$ cat src/rtl/ps2_key_collector_if.sv
// Move bus between the PS/2 key collector (master) and the game controller (slave).
// Carries the collected key slots, their occupancy and the move valid/ack handshake.
interface ps2_key_collector_if #(
    parameter int NUM_KEYS = 4
);
    logic [8*NUM_KEYS-1:0] keys_out;
    logic [NUM_KEYS-1:0]   key_valid;
    logic [3:0]            key_count;
    logic                  move_valid;
    logic                  move_ack;

    modport master (
        output keys_out,
        output key_valid,
        output key_count,
        output move_valid,
        input  move_ack
    );

    modport slave (
        input  keys_out,
        input  key_valid,
        input  key_count,
        input  move_valid,
        output move_ack
    );
endinterface

$ cat src/rtl/ps2_key_collector.sv
// Purpose: oversampled PS/2 receiver that collects NUM_KEYS released keys into a move buffer.
// Latency: byte_strobe 1 clk after the synchronised stop-bit edge; buffer updates 1 clk later.
// Backpressure: move_valid holds until move_ack; extra keys while full are dropped.
// Optional: define PS2_PARITY_CHECK_EN to reject frames whose data+parity is not odd.
module ps2_key_collector #(
    parameter int          NUM_KEYS    = 4,
    parameter int          TIMEOUT_CYC = 50000,
    parameter logic [7:0]  BKSP_CODE   = 8'h66,
    parameter logic [7:0]  ESC_CODE    = 8'h76
) (
    input  logic                   clk,
    input  logic                   rst,
    input  logic                   ps2_clk,
    input  logic                   ps2_data,
    ps2_key_collector_if.master    mv,
    output logic                   byte_strobe,
    output logic                   frame_err
);

    localparam int TO_W  = $clog2(TIMEOUT_CYC + 1);
    localparam int IDX_W = $clog2(NUM_KEYS);
    localparam logic [TO_W-1:0] TO_MAX    = TO_W'(TIMEOUT_CYC);
    localparam logic [3:0]      KEYS_FULL = 4'(NUM_KEYS);
    localparam logic [7:0]      BREAK_CODE = 8'hF0;
    localparam logic [7:0]      EXT_CODE   = 8'hE0;

    // ------------------------------------------------------------------
    // Input synchronisers; reset to the idle-high line level so no false
    // falling edge is seen as reset releases.
    // ------------------------------------------------------------------
    logic clk_s1, sync_clk, sync_clk_prev;
    logic dat_s1, sync_data;
    logic fall;

    always_ff @(posedge clk) begin
        if (rst) begin
            clk_s1        <= 1'b1;
            sync_clk      <= 1'b1;
            sync_clk_prev <= 1'b1;
            dat_s1        <= 1'b1;
            sync_data     <= 1'b1;
        end else begin
            clk_s1        <= ps2_clk;
            sync_clk      <= clk_s1;
            sync_clk_prev <= sync_clk;
            dat_s1        <= ps2_data;
            sync_data     <= dat_s1;
        end
    end

    assign fall = sync_clk_prev & ~sync_clk;

    // ------------------------------------------------------------------
    // Frame FSM
    // ------------------------------------------------------------------
    typedef enum logic [1:0] {
        IDLE   = 2'd0,
        DATA   = 2'd1,
        PARITY = 2'd2,
        STOP   = 2'd3
    } frame_state_t;

    frame_state_t     state;
    logic [2:0]       bit_idx;
    logic [7:0]       shift_reg;
    logic [7:0]       rx_byte;
    logic [TO_W-1:0]  to_cnt;
    logic             frame_good;

`ifdef PS2_PARITY_CHECK_EN
    logic parity_bit;
    // sync_data is the stop bit on the STOP-state edge
    assign frame_good = sync_data & (^{shift_reg, parity_bit});
`else
    assign frame_good = sync_data;
`endif

    always_ff @(posedge clk) begin
        if (rst) begin
            state       <= IDLE;
            bit_idx     <= 3'd0;
            shift_reg   <= 8'd0;
            rx_byte     <= 8'd0;
            to_cnt      <= '0;
            byte_strobe <= 1'b0;
            frame_err   <= 1'b0;
`ifdef PS2_PARITY_CHECK_EN
            parity_bit  <= 1'b0;
`endif
        end else begin
            byte_strobe <= 1'b0;
            frame_err   <= 1'b0;

            if (fall || state == IDLE)
                to_cnt <= '0;
            else if (to_cnt != TO_MAX)
                to_cnt <= to_cnt + 1'b1;

            if (state != IDLE && !fall && to_cnt == TO_MAX) begin
                // Stalled keyboard: drop the partial frame
                state     <= IDLE;
                shift_reg <= 8'd0;
                frame_err <= 1'b1;
            end else if (fall) begin
                case (state)
                    IDLE: begin
                        if (!sync_data) begin
                            state   <= DATA;
                            bit_idx <= 3'd0;
                        end
                    end
                    DATA: begin
                        shift_reg <= {sync_data, shift_reg[7:1]};
                        bit_idx   <= bit_idx + 3'd1;
                        if (bit_idx == 3'd7)
                            state <= PARITY;
                    end
                    PARITY: begin
`ifdef PS2_PARITY_CHECK_EN
                        parity_bit <= sync_data;
`endif
                        state <= STOP;
                    end
                    STOP: begin
                        if (frame_good) begin
                            byte_strobe <= 1'b1;
                            rx_byte     <= shift_reg;
                        end else begin
                            frame_err <= 1'b1;
                        end
                        state <= IDLE;
                    end
                    default: state <= IDLE;
                endcase
            end
        end
    end

    // ------------------------------------------------------------------
    // Break tracking and move buffer
    // ------------------------------------------------------------------
    logic [8*NUM_KEYS-1:0] keys_r;
    logic [NUM_KEYS-1:0]   key_valid_r;
    logic [3:0]            key_count_r;
    logic                  move_valid_r;
    logic                  break_pending;
    logic                  released;
    logic                  ack_fire;
    logic [IDX_W-1:0]      wr_idx;
    logic [IDX_W-1:0]      del_idx;

    assign released = byte_strobe && break_pending &&
                      rx_byte != BREAK_CODE && rx_byte != EXT_CODE;
    assign ack_fire = move_valid_r & mv.move_ack;
    assign wr_idx   = IDX_W'(key_count_r);
    assign del_idx  = IDX_W'(key_count_r - 4'd1);

    always_ff @(posedge clk) begin
        if (rst) begin
            break_pending <= 1'b0;
        end else if (byte_strobe) begin
            if (rx_byte == BREAK_CODE)
                break_pending <= 1'b1;
            else if (rx_byte != EXT_CODE)
                break_pending <= 1'b0;
        end
    end

    always_ff @(posedge clk) begin
        if (rst) begin
            keys_r       <= '0;
            key_valid_r  <= '0;
            key_count_r  <= 4'd0;
            move_valid_r <= 1'b0;
        end else begin
            // Full buffer raises move_valid one clock after the last key lands
            move_valid_r <= (key_count_r == KEYS_FULL);

            if (ack_fire) begin
                keys_r       <= '0;
                key_valid_r  <= '0;
                key_count_r  <= 4'd0;
                move_valid_r <= 1'b0;
            end else if (released) begin
                if (rx_byte == ESC_CODE) begin
                    keys_r       <= '0;
                    key_valid_r  <= '0;
                    key_count_r  <= 4'd0;
                    move_valid_r <= 1'b0;
                end else if (rx_byte == BKSP_CODE) begin
                    move_valid_r <= 1'b0;
                    if (key_count_r != 4'd0) begin
                        keys_r[8*del_idx +: 8] <= 8'd0;
                        key_valid_r[del_idx]   <= 1'b0;
                        key_count_r            <= key_count_r - 4'd1;
                    end
                end else if (key_count_r < KEYS_FULL) begin
                    keys_r[8*wr_idx +: 8] <= rx_byte;
                    key_valid_r[wr_idx]   <= 1'b1;
                    key_count_r           <= key_count_r + 4'd1;
                end
            end
        end
    end

    assign mv.keys_out   = keys_r;
    assign mv.key_valid  = key_valid_r;
    assign mv.key_count  = key_count_r;
    assign mv.move_valid = move_valid_r;

endmodule

$ cat src/flat_wrapper.sv
// flat-port wrapper written by rule: the top's interface ports become plain ports
module ps2_key_collector_flat 
#(
    parameter int          NUM_KEYS    = 4,
    parameter int          TIMEOUT_CYC = 50000,
    parameter logic [7:0]  BKSP_CODE   = 8'h66,
    parameter logic [7:0]  ESC_CODE    = 8'h76
)
  (clk, rst, ps2_clk, ps2_data, byte_strobe, frame_err, mv_keys_out, mv_key_valid, mv_key_count, mv_move_valid, mv_move_ack);
  ps2_key_collector_if #(.NUM_KEYS(NUM_KEYS)) mv_i ();
  input  logic clk;
  input  logic rst;
  input  logic ps2_clk;
  input  logic ps2_data;
  output logic byte_strobe;
  output logic frame_err;
  output wire logic [$bits(mv_i.keys_out)-1:0] mv_keys_out;
  output wire logic [$bits(mv_i.key_valid)-1:0] mv_key_valid;
  output wire logic [$bits(mv_i.key_count)-1:0] mv_key_count;
  output wire logic [$bits(mv_i.move_valid)-1:0] mv_move_valid;
  input wire logic [$bits(mv_i.move_ack)-1:0] mv_move_ack;
  assign mv_keys_out = mv_i.keys_out;
  assign mv_key_valid = mv_i.key_valid;
  assign mv_key_count = mv_i.key_count;
  assign mv_move_valid = mv_i.move_valid;
  assign mv_i.move_ack = mv_move_ack;
  ps2_key_collector #(.NUM_KEYS(NUM_KEYS), .TIMEOUT_CYC(TIMEOUT_CYC), .BKSP_CODE(BKSP_CODE), .ESC_CODE(ESC_CODE)) u_core (.clk(clk), .rst(rst), .ps2_clk(ps2_clk), .ps2_data(ps2_data), .mv(mv_i), .byte_strobe(byte_strobe), .frame_err(frame_err));
endmodule
$ cat config.mk
export PLATFORM = ihp-sg13g2
export DESIGN_NAME = ps2_key_collector_flat
export DESIGN_NICKNAME = d
export VERILOG_FILES = /design/src/rtl/ps2_key_collector_if.sv /design/src/rtl/ps2_key_collector.sv /design/src/flat_wrapper.sv
export SDC_FILE = /design/constraint.sdc
export NUM_CORES = 1
export LEC_CHECK = 0
export BUFFER_PORTS_ARGS = -buffer_cell sg13g2_buf_2
export CAP_MARGIN = 5
export CORE_ASPECT_RATIO = 1.4
export CORE_MARGIN = 24
export CORE_UTILIZATION = 63
export DETAILED_ROUTE_END_ITERATION = 8
export PLACE_DENSITY = 0.9
export REMOVE_ABC_BUFFERS = 1
export SETUP_SLACK_MARGIN = 0.4
export SKIP_CTS_REPAIR_TIMING = 1
export SLEW_MARGIN = 25
export SYNTH_ARGS = -nofsm -noshare
export SYNTH_HDL_FRONTEND = slang
export SYNTH_SLANG_ARGS = --single-unit
$ cat constraint.sdc
create_clock -name clk -period 2.3 [get_ports clk]
set_input_delay 0.115 -clock clk [delete_from_list [all_inputs] [get_ports clk]]
set_output_delay 0.115 -clock clk [all_outputs]
set_load 0.01 [all_outputs]
==> flow_summary.ini, run 1 <==
[run_status]
status = finished, violations left
violations = max-fanout violations

[pwr]
power.leakage_nw = 252
power_density_nw_per_um2 = 314
ir_worst_vdd_uv = 4390

[global_route]
grt_overflow = 0
antenna_found_initial = 0
grt_max_degree = 17
grt_pass1_wl_um = 23600
grt_use_total = 0.0778
first_global_vias = 3552

[final_layout]
utilization = 0.747
final_cell_area_sq_um = 9490
fill_cells = 544
seq_area_sq_um = 4210
nets = 618
drive_above_1_share = 0.118
antenna_cells = 0
area_growth_pct = 15.7
largest_register_ffs = 32
multi_input_area_sq_um = 3490

[setup_path]
crit_required_ns = 2.48
critPathSlowestCell = a221oi_1
cpLargestDelayFamily = simple AND/OR/NAND/NOR gates
crit_chain = nand3b_1 > or3_1 > a221oi_1 > nand3_1 > a221oi_1
critPathBufInv = 0
cp.arrival_ns = 1.83
cp-start-kind = flip-flop
cpPeakStageDelay_ns = 0.34
crit_top_cell = a221oi_1
worstSetupPathType = flip-flop to flip-flop
worstPathMaxFanout = 8
end_kind = flip-flop

[logic_synthesis]
synth_comb_area_leader = simple AND/OR/NAND/NOR gates
yosysWarnings = 1
synth_top_area_frac = 0.513
synth-xor-area-share = 0.0265
yosys.area_share.simple = 0.229
netlist_area_sq_um = 8210
ys_ff_latch = 86
yosysMostFrequentCell = dfrbpq_1
yosys.area.top_type = dfrbpq_1
netlist_instances = 475
synth_flop_cell = dfrbpq_1
yosysUniqueCellTypes = 37
synthTopCellsByArea = dfrbpq_1 (51%), mux2_1 (5.7%), a21oi_1 (4.6%), and2_1 (4.3%), o21ai_1 (3.1%)
synth_compound_area_frac = 0.107
avgSynthCellArea_sq_um = 17.3
synth_mux_area_frac = 0.0623
ys_top_cells_by_count = dfrbpq_1 (86), a21oi_1 (42), and2_1 (39), nor2_1 (31)
yosysSeqAreaShare = 0.513

[floorplan]
tap_cells = 0
io_pins = 48
die_y_um = 183
die_area_sq_um = 26400
start_util = 0.646
die_w_um = 144
rows = 35
core_area_sq_um = 12700

[clock_tree]
cts.clk_slew.worst_paths_ns = 0.03
cts_sinks = 86
cts_tree = built
clockBufferDepth = 2
cts_htree_levels = 4
cts_buffers = 17
clk_latency_ns = 0.34
root_buffer = buf_4

[sta]
worstMarginPinSlew_ns = 0.470
finalClockSkew_ns = 0.00981
relSlewSlack = 0.812
worst_slack_ns = 0.650
drv_fanout = 1
rsz0062_at_grt = false
fmax_mhz = 606
post-route-period-util = 0.718
finalHoldViolCount = 0
fin_crit_ns = 1.65
setup_viol = 0
setup_tns_ns = 0
drv_slew = 0

[detailed_routing]
totalWireLength_um = 14700
final_antenna_net_count = 0
via_per_inst = 5.96
route.detailed.wl_per_inst_um = 23.6
num_vias = 3704
highest-signal-layer = Metal5
metal2_length_um = 8590
route.detailed.drc = 0
first_iter_violations = 280
route.metal4.wl_um = 1160
first_pass_iters = 4
wl_metal3_um = 4920

[placed_design]
place_ws_ns = 0.731
dpl_cell_area_sq_um = 9010
place_hpwl_um = 11300
globalplace.congestion = 0.502
io_buffers = 47

[flow_run]
maxCapViolations = 0

[hold_path]
min_path_type = input pin to flip-flop
## worst reg2reg max path, stage by stage, from the launching register on
cell and delay (ns):
dfrbpq_1 0.27, nand3b_1 0.26, or3_1 0.27, a221oi_1 0.35
nand3_1 0.14, a221oi_1 0.20
## routing by layer
layer,track usage,up-vias
Metal5,0,-
Metal1,-,1895
Metal3,0.0906,191
Metal2,0.238,1614
Metal4,0.00156,4
## cell type report
cell class / instances / area share
Clock inverter: 10 / 0.00574
Multi-Input combinational cell: 333 / 0.367
Sequential cell: 86 / 0.444
Clock buffer: 17 / 0.0413
Timing Repair Buffer: 74 / 0.0675
Inverter: 15 / 0.00860
Tie cell: 86 / 0.0658
## power breakdown
part           internal (W)  switching [W]  total (W)
logic             0.0000101      0.0000346  0.0000448
clock network      0.000537       0.000379   0.000917
registers           0.00202     0.00000163    0.00202
## logic make-up (layout without fill, tap and decap cells)
kind of cell / count (synthesis) / after routing
AO/OA/AOI/OAI: 88 / 88
XOR/XNOR: 15 / 15
buffers and inverters: 55 / 116
flip-flops: 86 / 86
multiplexers: 28 / 28
other: 1 / 86
AND/OR/NAND/NOR: 202 / 202
## per-stage QoR
| step | power [W] | cells | hold WS, ns |
|---|---|---|---|
| after detailed placement | 0.00208 | 592 | 0.273 |
| after global placement | 0.00208 | 592 | 0.273 |
| after global routing | 0.00306 | 621 | 0.0991 |
| after floorplan | 0.00206 | 520 | 0.168 |
| final | 0.00298 | 621 | 0.104 |
| after CTS | 0.00299 | 619 | -0.0546 |
## path summary, 6_finish.rpt
check	from	cells past startpoint	end	slack, ns
worst max register to register	u_core.rx_byte[2]$_SDFFE_PP0P_	5	u_core.mv.key_count[1]$_SDFFE_PP0P_	0.65
worst min register to register	u_core.clk_s1$_SDFF_PP1_	1	u_core.sync_clk$_SDFF_PP1_	0.28
worst min-delay path	rst	3	u_core.mv.key_valid[1]$_SDFFE_PP0P_	0.10
worst max-delay path	u_core.rx_byte[2]$_SDFFE_PP0P_	5	u_core.mv.key_count[1]$_SDFFE_PP0P_	0.65
## cells in the final DEF, fill, tap and decap left out, types with 26 or more instances in the layout
cell,netlist,routed
a21oi_1,42,42
buf_2,12,47
dfrbpq_1,86,86
mux2_1,26,26
o21ai_1,28,28
and2_1,39,39
nand2_1,28,28
nor2_1,31,31
tiehi,1,86
No activity file was read; power rests on OpenSTA's default activity.
==> run 2, diff against run 1 <==
CORE_UTILIZATION = 53   (was 63)
PLACE_DENSITY = 0.81   (was 0.9)
clock period = 1.5 ns   (was 2.3 ns; I/O delays follow)
==> run 2 against run 1 <==
The run still ends with max-fanout violations unresolved. Largest power group unchanged. Cell area grew 12%. Clock skew grew 0.0045 ns. Critical endpoint is now u_core.mv.key_count[0]$_SDFFE_PP0P_. Utilization shrank 4.3 points. Clock power grew to 2.6 times the previous value. Via count grew 10%. Sequential share of layout area shrank 4.5 points.
==> flow_summary.ini, run 2 (synthesized netlist as in run 1, its figures left out) <==
[run_status]
status = finished, violations left
violations = max-fanout violations

[detailed_routing]
route.detailed.drc = 0
num_vias = 4082
via_per_inst = 5.95
first_iter_violations = 354
final_antenna_net_count = 0
first_pass_iters = 5
totalWireLength_um = 16900
route.detailed.wl_per_inst_um = 24.6

[final_layout]
drive_above_1_share = 0.220
final_cell_mix = tiehi (86), dfrbpq_1 (68), buf_2 (67)
area_growth_pct = 29.7
final_common_cell = tiehi
final_cells = 686
largest_register_ffs = 32
nets = 683
utilization = 0.705
antenna_cells = 0
fill_cells = 653

[setup_path]
cp.arrival_ns = 1.53
end_kind = flip-flop
crit_required_ns = 1.67
worstSetupPathType = flip-flop to flip-flop
worstPathMaxFanout = 5
cp-start-kind = flip-flop
rrSetupSlack_ns = 0.14

[clock_tree]
cts_sinks = 86
clk_latency_ns = 0.30
cts_buffers = 17
root_buffer = buf_8
cts_htree_levels = 4
clockBufferDepth = 2
cts_tree = built
cts.clk_slew.worst_paths_ns = 0.03

[sta]
finalClockSkew_ns = 0.0143
setup_tns_ns = 0
post-route-period-util = 0.904
fin_crit_ns = 1.36
finalHoldViolCount = 0
setup_viol = 0
fmax_mhz = 737
rsz0062_at_grt = true
relSlewSlack = 0.900
drv_slew = 0
worstMarginPinSlew_ns = 0.250
whs_ns = 0.0979
worst_slack_ns = 0.143
drv_fanout = 1

[global_route]
grt_pass1_wl_um = 24000
grt_max_degree = 17
antenna_found_initial = 0
grt_overflow = 0
first_global_vias = 3618
grt_use_total = 0.0707

[floorplan]
start_util = 0.543
tap_cells = 0
die_y_um = 195
die_w_um = 153
rows = 38
io_pins = 48
core_area_sq_um = 15100
die_area_sq_um = 29900

[pwr]
power.leakage_nw = 355
power_density_nw_per_um2 = 518
ir_worst_vdd_uv = 7610

[flow_run]
maxCapViolations = 0

[placed_design]
io_buffers = 47
place_ws_ns = 0.0829
globalplace.congestion = 0.512
dp_cells = 602
place_hpwl_um = 11700

[hold_path]
min_path_type = input pin to flip-flop
## run 2: worst paths after layout
check	startpoint	endpoint	cells after the start
worst max-delay path	u_core.rx_byte[1]$_SDFFE_PP0P_	u_core.mv.key_count[0]$_SDFFE_PP0P_	8
worst min-delay path	rst	u_core.frame_err$_SDFF_PP0_	3
worst max register to register	u_core.rx_byte[1]$_SDFFE_PP0P_	u_core.mv.key_count[0]$_SDFFE_PP0P_	8
worst min register to register	u_core.to_cnt[0]$_SDFFE_PP0P_	u_core.to_cnt[0]$_SDFFE_PP0P_	1
## run 2: cell type report
class	instances	area, sq um	area share
inverters	15	83.5	0.00784
clock buffers	17	749	0.0704
multi-input cells	333	3660	0.344
tie cells	86	624	0.0587
flip-flops and latches	86	4250	0.399
repair buffers	139	1230	0.115
clock inverters	10	54.4	0.00512
## run 2: worst max-delay path, cell delays in order (launching register included)
cell	delay [ns]
dfrbpq_2	0.20
nand3b_1	0.11
buf_4	0.12
or3_2	0.21
a221oi_1	0.15
buf_2	0.14
buf_1	0.10
nand3_1	0.12
a21oi_1	0.09
## run 2: per-stage QoR
step | power, W | cell area (sq um)
5_1_grt | 0.00567 | 10600
3_3_place_gp | 0.00319 | 9090
2_1_floorplan | 0.00317 | 8400
3_5_place_dp | 0.00319 | 9090
6_report | 0.00551 | 10600
4_1_cts | 0.00553 | 9890
## run 2: metal layers
layer   vias up  GRT usage  routed length, um
Metal5        -          0                  0
Metal4        0    0.00435               1650
Metal3      243     0.0857               5870
Metal2     1817      0.208               9380
Metal1     2022          -                  -
## run 2: where the power goes
part,switching [W],internal (W)
combinational,0.0000554,0.0000189
sequential,0.00000254,0.00310
clock,0.000720,0.00162
==> run 3, diff against run 2 <==
CORE_UTILIZATION = 59   (was 53)
PLACE_DENSITY = 0.85   (was 0.81)
clock period = 1.4 ns   (was 1.5 ns; I/O delays follow)
==> run 3 against run 2 <==
The flow still finishes with violations (max-fanout violations). Flip-flop and latch count unchanged. Cell count is the same. Critical path type unchanged. Register-to-register slack worse by 0.09 ns. Sequential share of layout area increased by 1.3 points. Highest routed layer is now Metal5. Routed wire length shrank 0.54%. Cell area down 3.3%. Count of clock-buffer cells in the layout unchanged. Global-route usage is 0.56 points higher.
==> flow_summary.ini, run 3 (synthesized netlist as in run 1, its figures left out) <==
[run_status]
status = finished, violations left
violations = max-fanout violations

[global_route]
first_global_vias = 3570
antenna_found_initial = 0
grt_use_total = 0.0764
grt_pass1_wl_um = 24000
grt_max_degree = 17
grt_overflow = 0

[final_layout]
area_growth_pct = 25.3
final_cell_mix = tiehi (86), dfrbpq_1 (71), buf_2 (65)
fill_cells = 550
antenna_cells = 0
final_common_cell = tiehi
nets = 683
drive_above_1_share = 0.210
largest_register_ffs = 32

[sta]
worst_slack_ns = 0.0500
drv_slew = 0
relSlewSlack = 0.879
rsz0062_at_grt = true
whs_ns = 0.0517
finalClockSkew_ns = 0.00567
fmax_mhz = 741
setup_viol = 0
post-route-period-util = 0.964
worstMarginPinSlew_ns = 0.304
finalHoldViolCount = 0
fin_crit_ns = 1.35
drv_fanout = 1

[clock_tree]
root_buffer = buf_4
clockBufferDepth = 2
clk_latency_ns = 0.34
cts_buffers = 17
cts.clk_slew.worst_paths_ns = 0.04
cts_tree = built
cts_sinks = 86
cts_htree_levels = 4

[detailed_routing]
num_vias = 4210
first_pass_iters = 5
final_antenna_net_count = 0
route.detailed.drc = 0
totalWireLength_um = 16800
first_iter_violations = 300
via_per_inst = 6.14
route.detailed.wl_per_inst_um = 24.5

[placed_design]
io_buffers = 47
place_hpwl_um = 11600
place_ws_ns = 0.0552
globalplace.congestion = 0.503

[pwr]
finalPower_w = 0.00492
power_density_nw_per_um2 = 478
power.leakage_nw = 270
ir_worst_vdd_uv = 4300

[setup_path]
worstPathMaxFanout = 7
crit_required_ns = 1.61
cp-start-kind = flip-flop
end_kind = flip-flop
cp.arrival_ns = 1.56
worstSetupPathType = flip-flop to flip-flop

[floorplan]
rows = 36
start_util = 0.607
die_y_um = 188
die_area_sq_um = 27700
core_area_sq_um = 13500
die_w_um = 148
tap_cells = 0
io_pins = 48

[hold_path]
min_path_type = input pin to flip-flop

[flow_run]
maxCapViolations = 0
run 3: per-stage QoR:
step           instances  instance area [sq um]   util  TNS [ns]
6_report             686                  10300  0.761         0
5_1_grt              686                  10300  0.761  -0.00155
4_1_cts              642                   9630  0.712   -0.0164
3_3_place_gp         615                   9190  0.679         0
2_1_floorplan        520                   8400      -         0
3_5_place_dp         615                   9190  0.679         0
run 3: layer usage:
metal	up-vias	routed length, um	track usage
Metal2	1909	9470	0.222
Metal1	2034	-	-
Metal5	-	24	0
Metal3	263	5680	0.0958
Metal4	4	1630	0.00178
run 3: worst max-delay path, stage by stage (launching register included):
cell and delay, ns:
dfrbpq_1 0.21, nand3b_1 0.16, buf_2 0.14, nor3_2 0.14
buf_8 0.13, nand3b_1 0.11, buf_2 0.12, a21o_1 0.13
a21oi_1 0.09
run 3: final cells by class:
cell class | count | area, sq um | share of cell area
Timing Repair Buffer | 139 | 1280 | 0.125
Sequential cell | 86 | 4240 | 0.412
Clock buffer | 17 | 392 | 0.0381
Multi-Input combinational cell | 333 | 3610 | 0.351
Clock inverter | 10 | 54.4 | 0.00529
Inverter | 15 | 83.5 | 0.00811
Tie cell | 86 | 624 | 0.0607
run 3: final timing paths:
path | end | start | cells past startpoint | slack (ns)
worst max-delay path | u_core.mv.key_count[0]$_SDFFE_PP0P_ | u_core.rx_byte[1]$_SDFFE_PP0P_ | 8 | 0.05
worst min-delay path | u_core.frame_err$_SDFF_PP0_ | rst | 3 | 0.05
worst max register to register | u_core.mv.key_count[0]$_SDFFE_PP0P_ | u_core.rx_byte[1]$_SDFFE_PP0P_ | 8 | 0.05
worst min register to register | u_core.frame_good$_SDFF_PP1_ | u_core.dat_s1$_SDFF_PP1_ | 1 | 0.29
run 3: power by group:
part           internal [W]  switching (W)
clock              0.000884       0.000634
combinational     0.0000222      0.0000592
sequential          0.00331     0.00000271
total               0.00422       0.000696
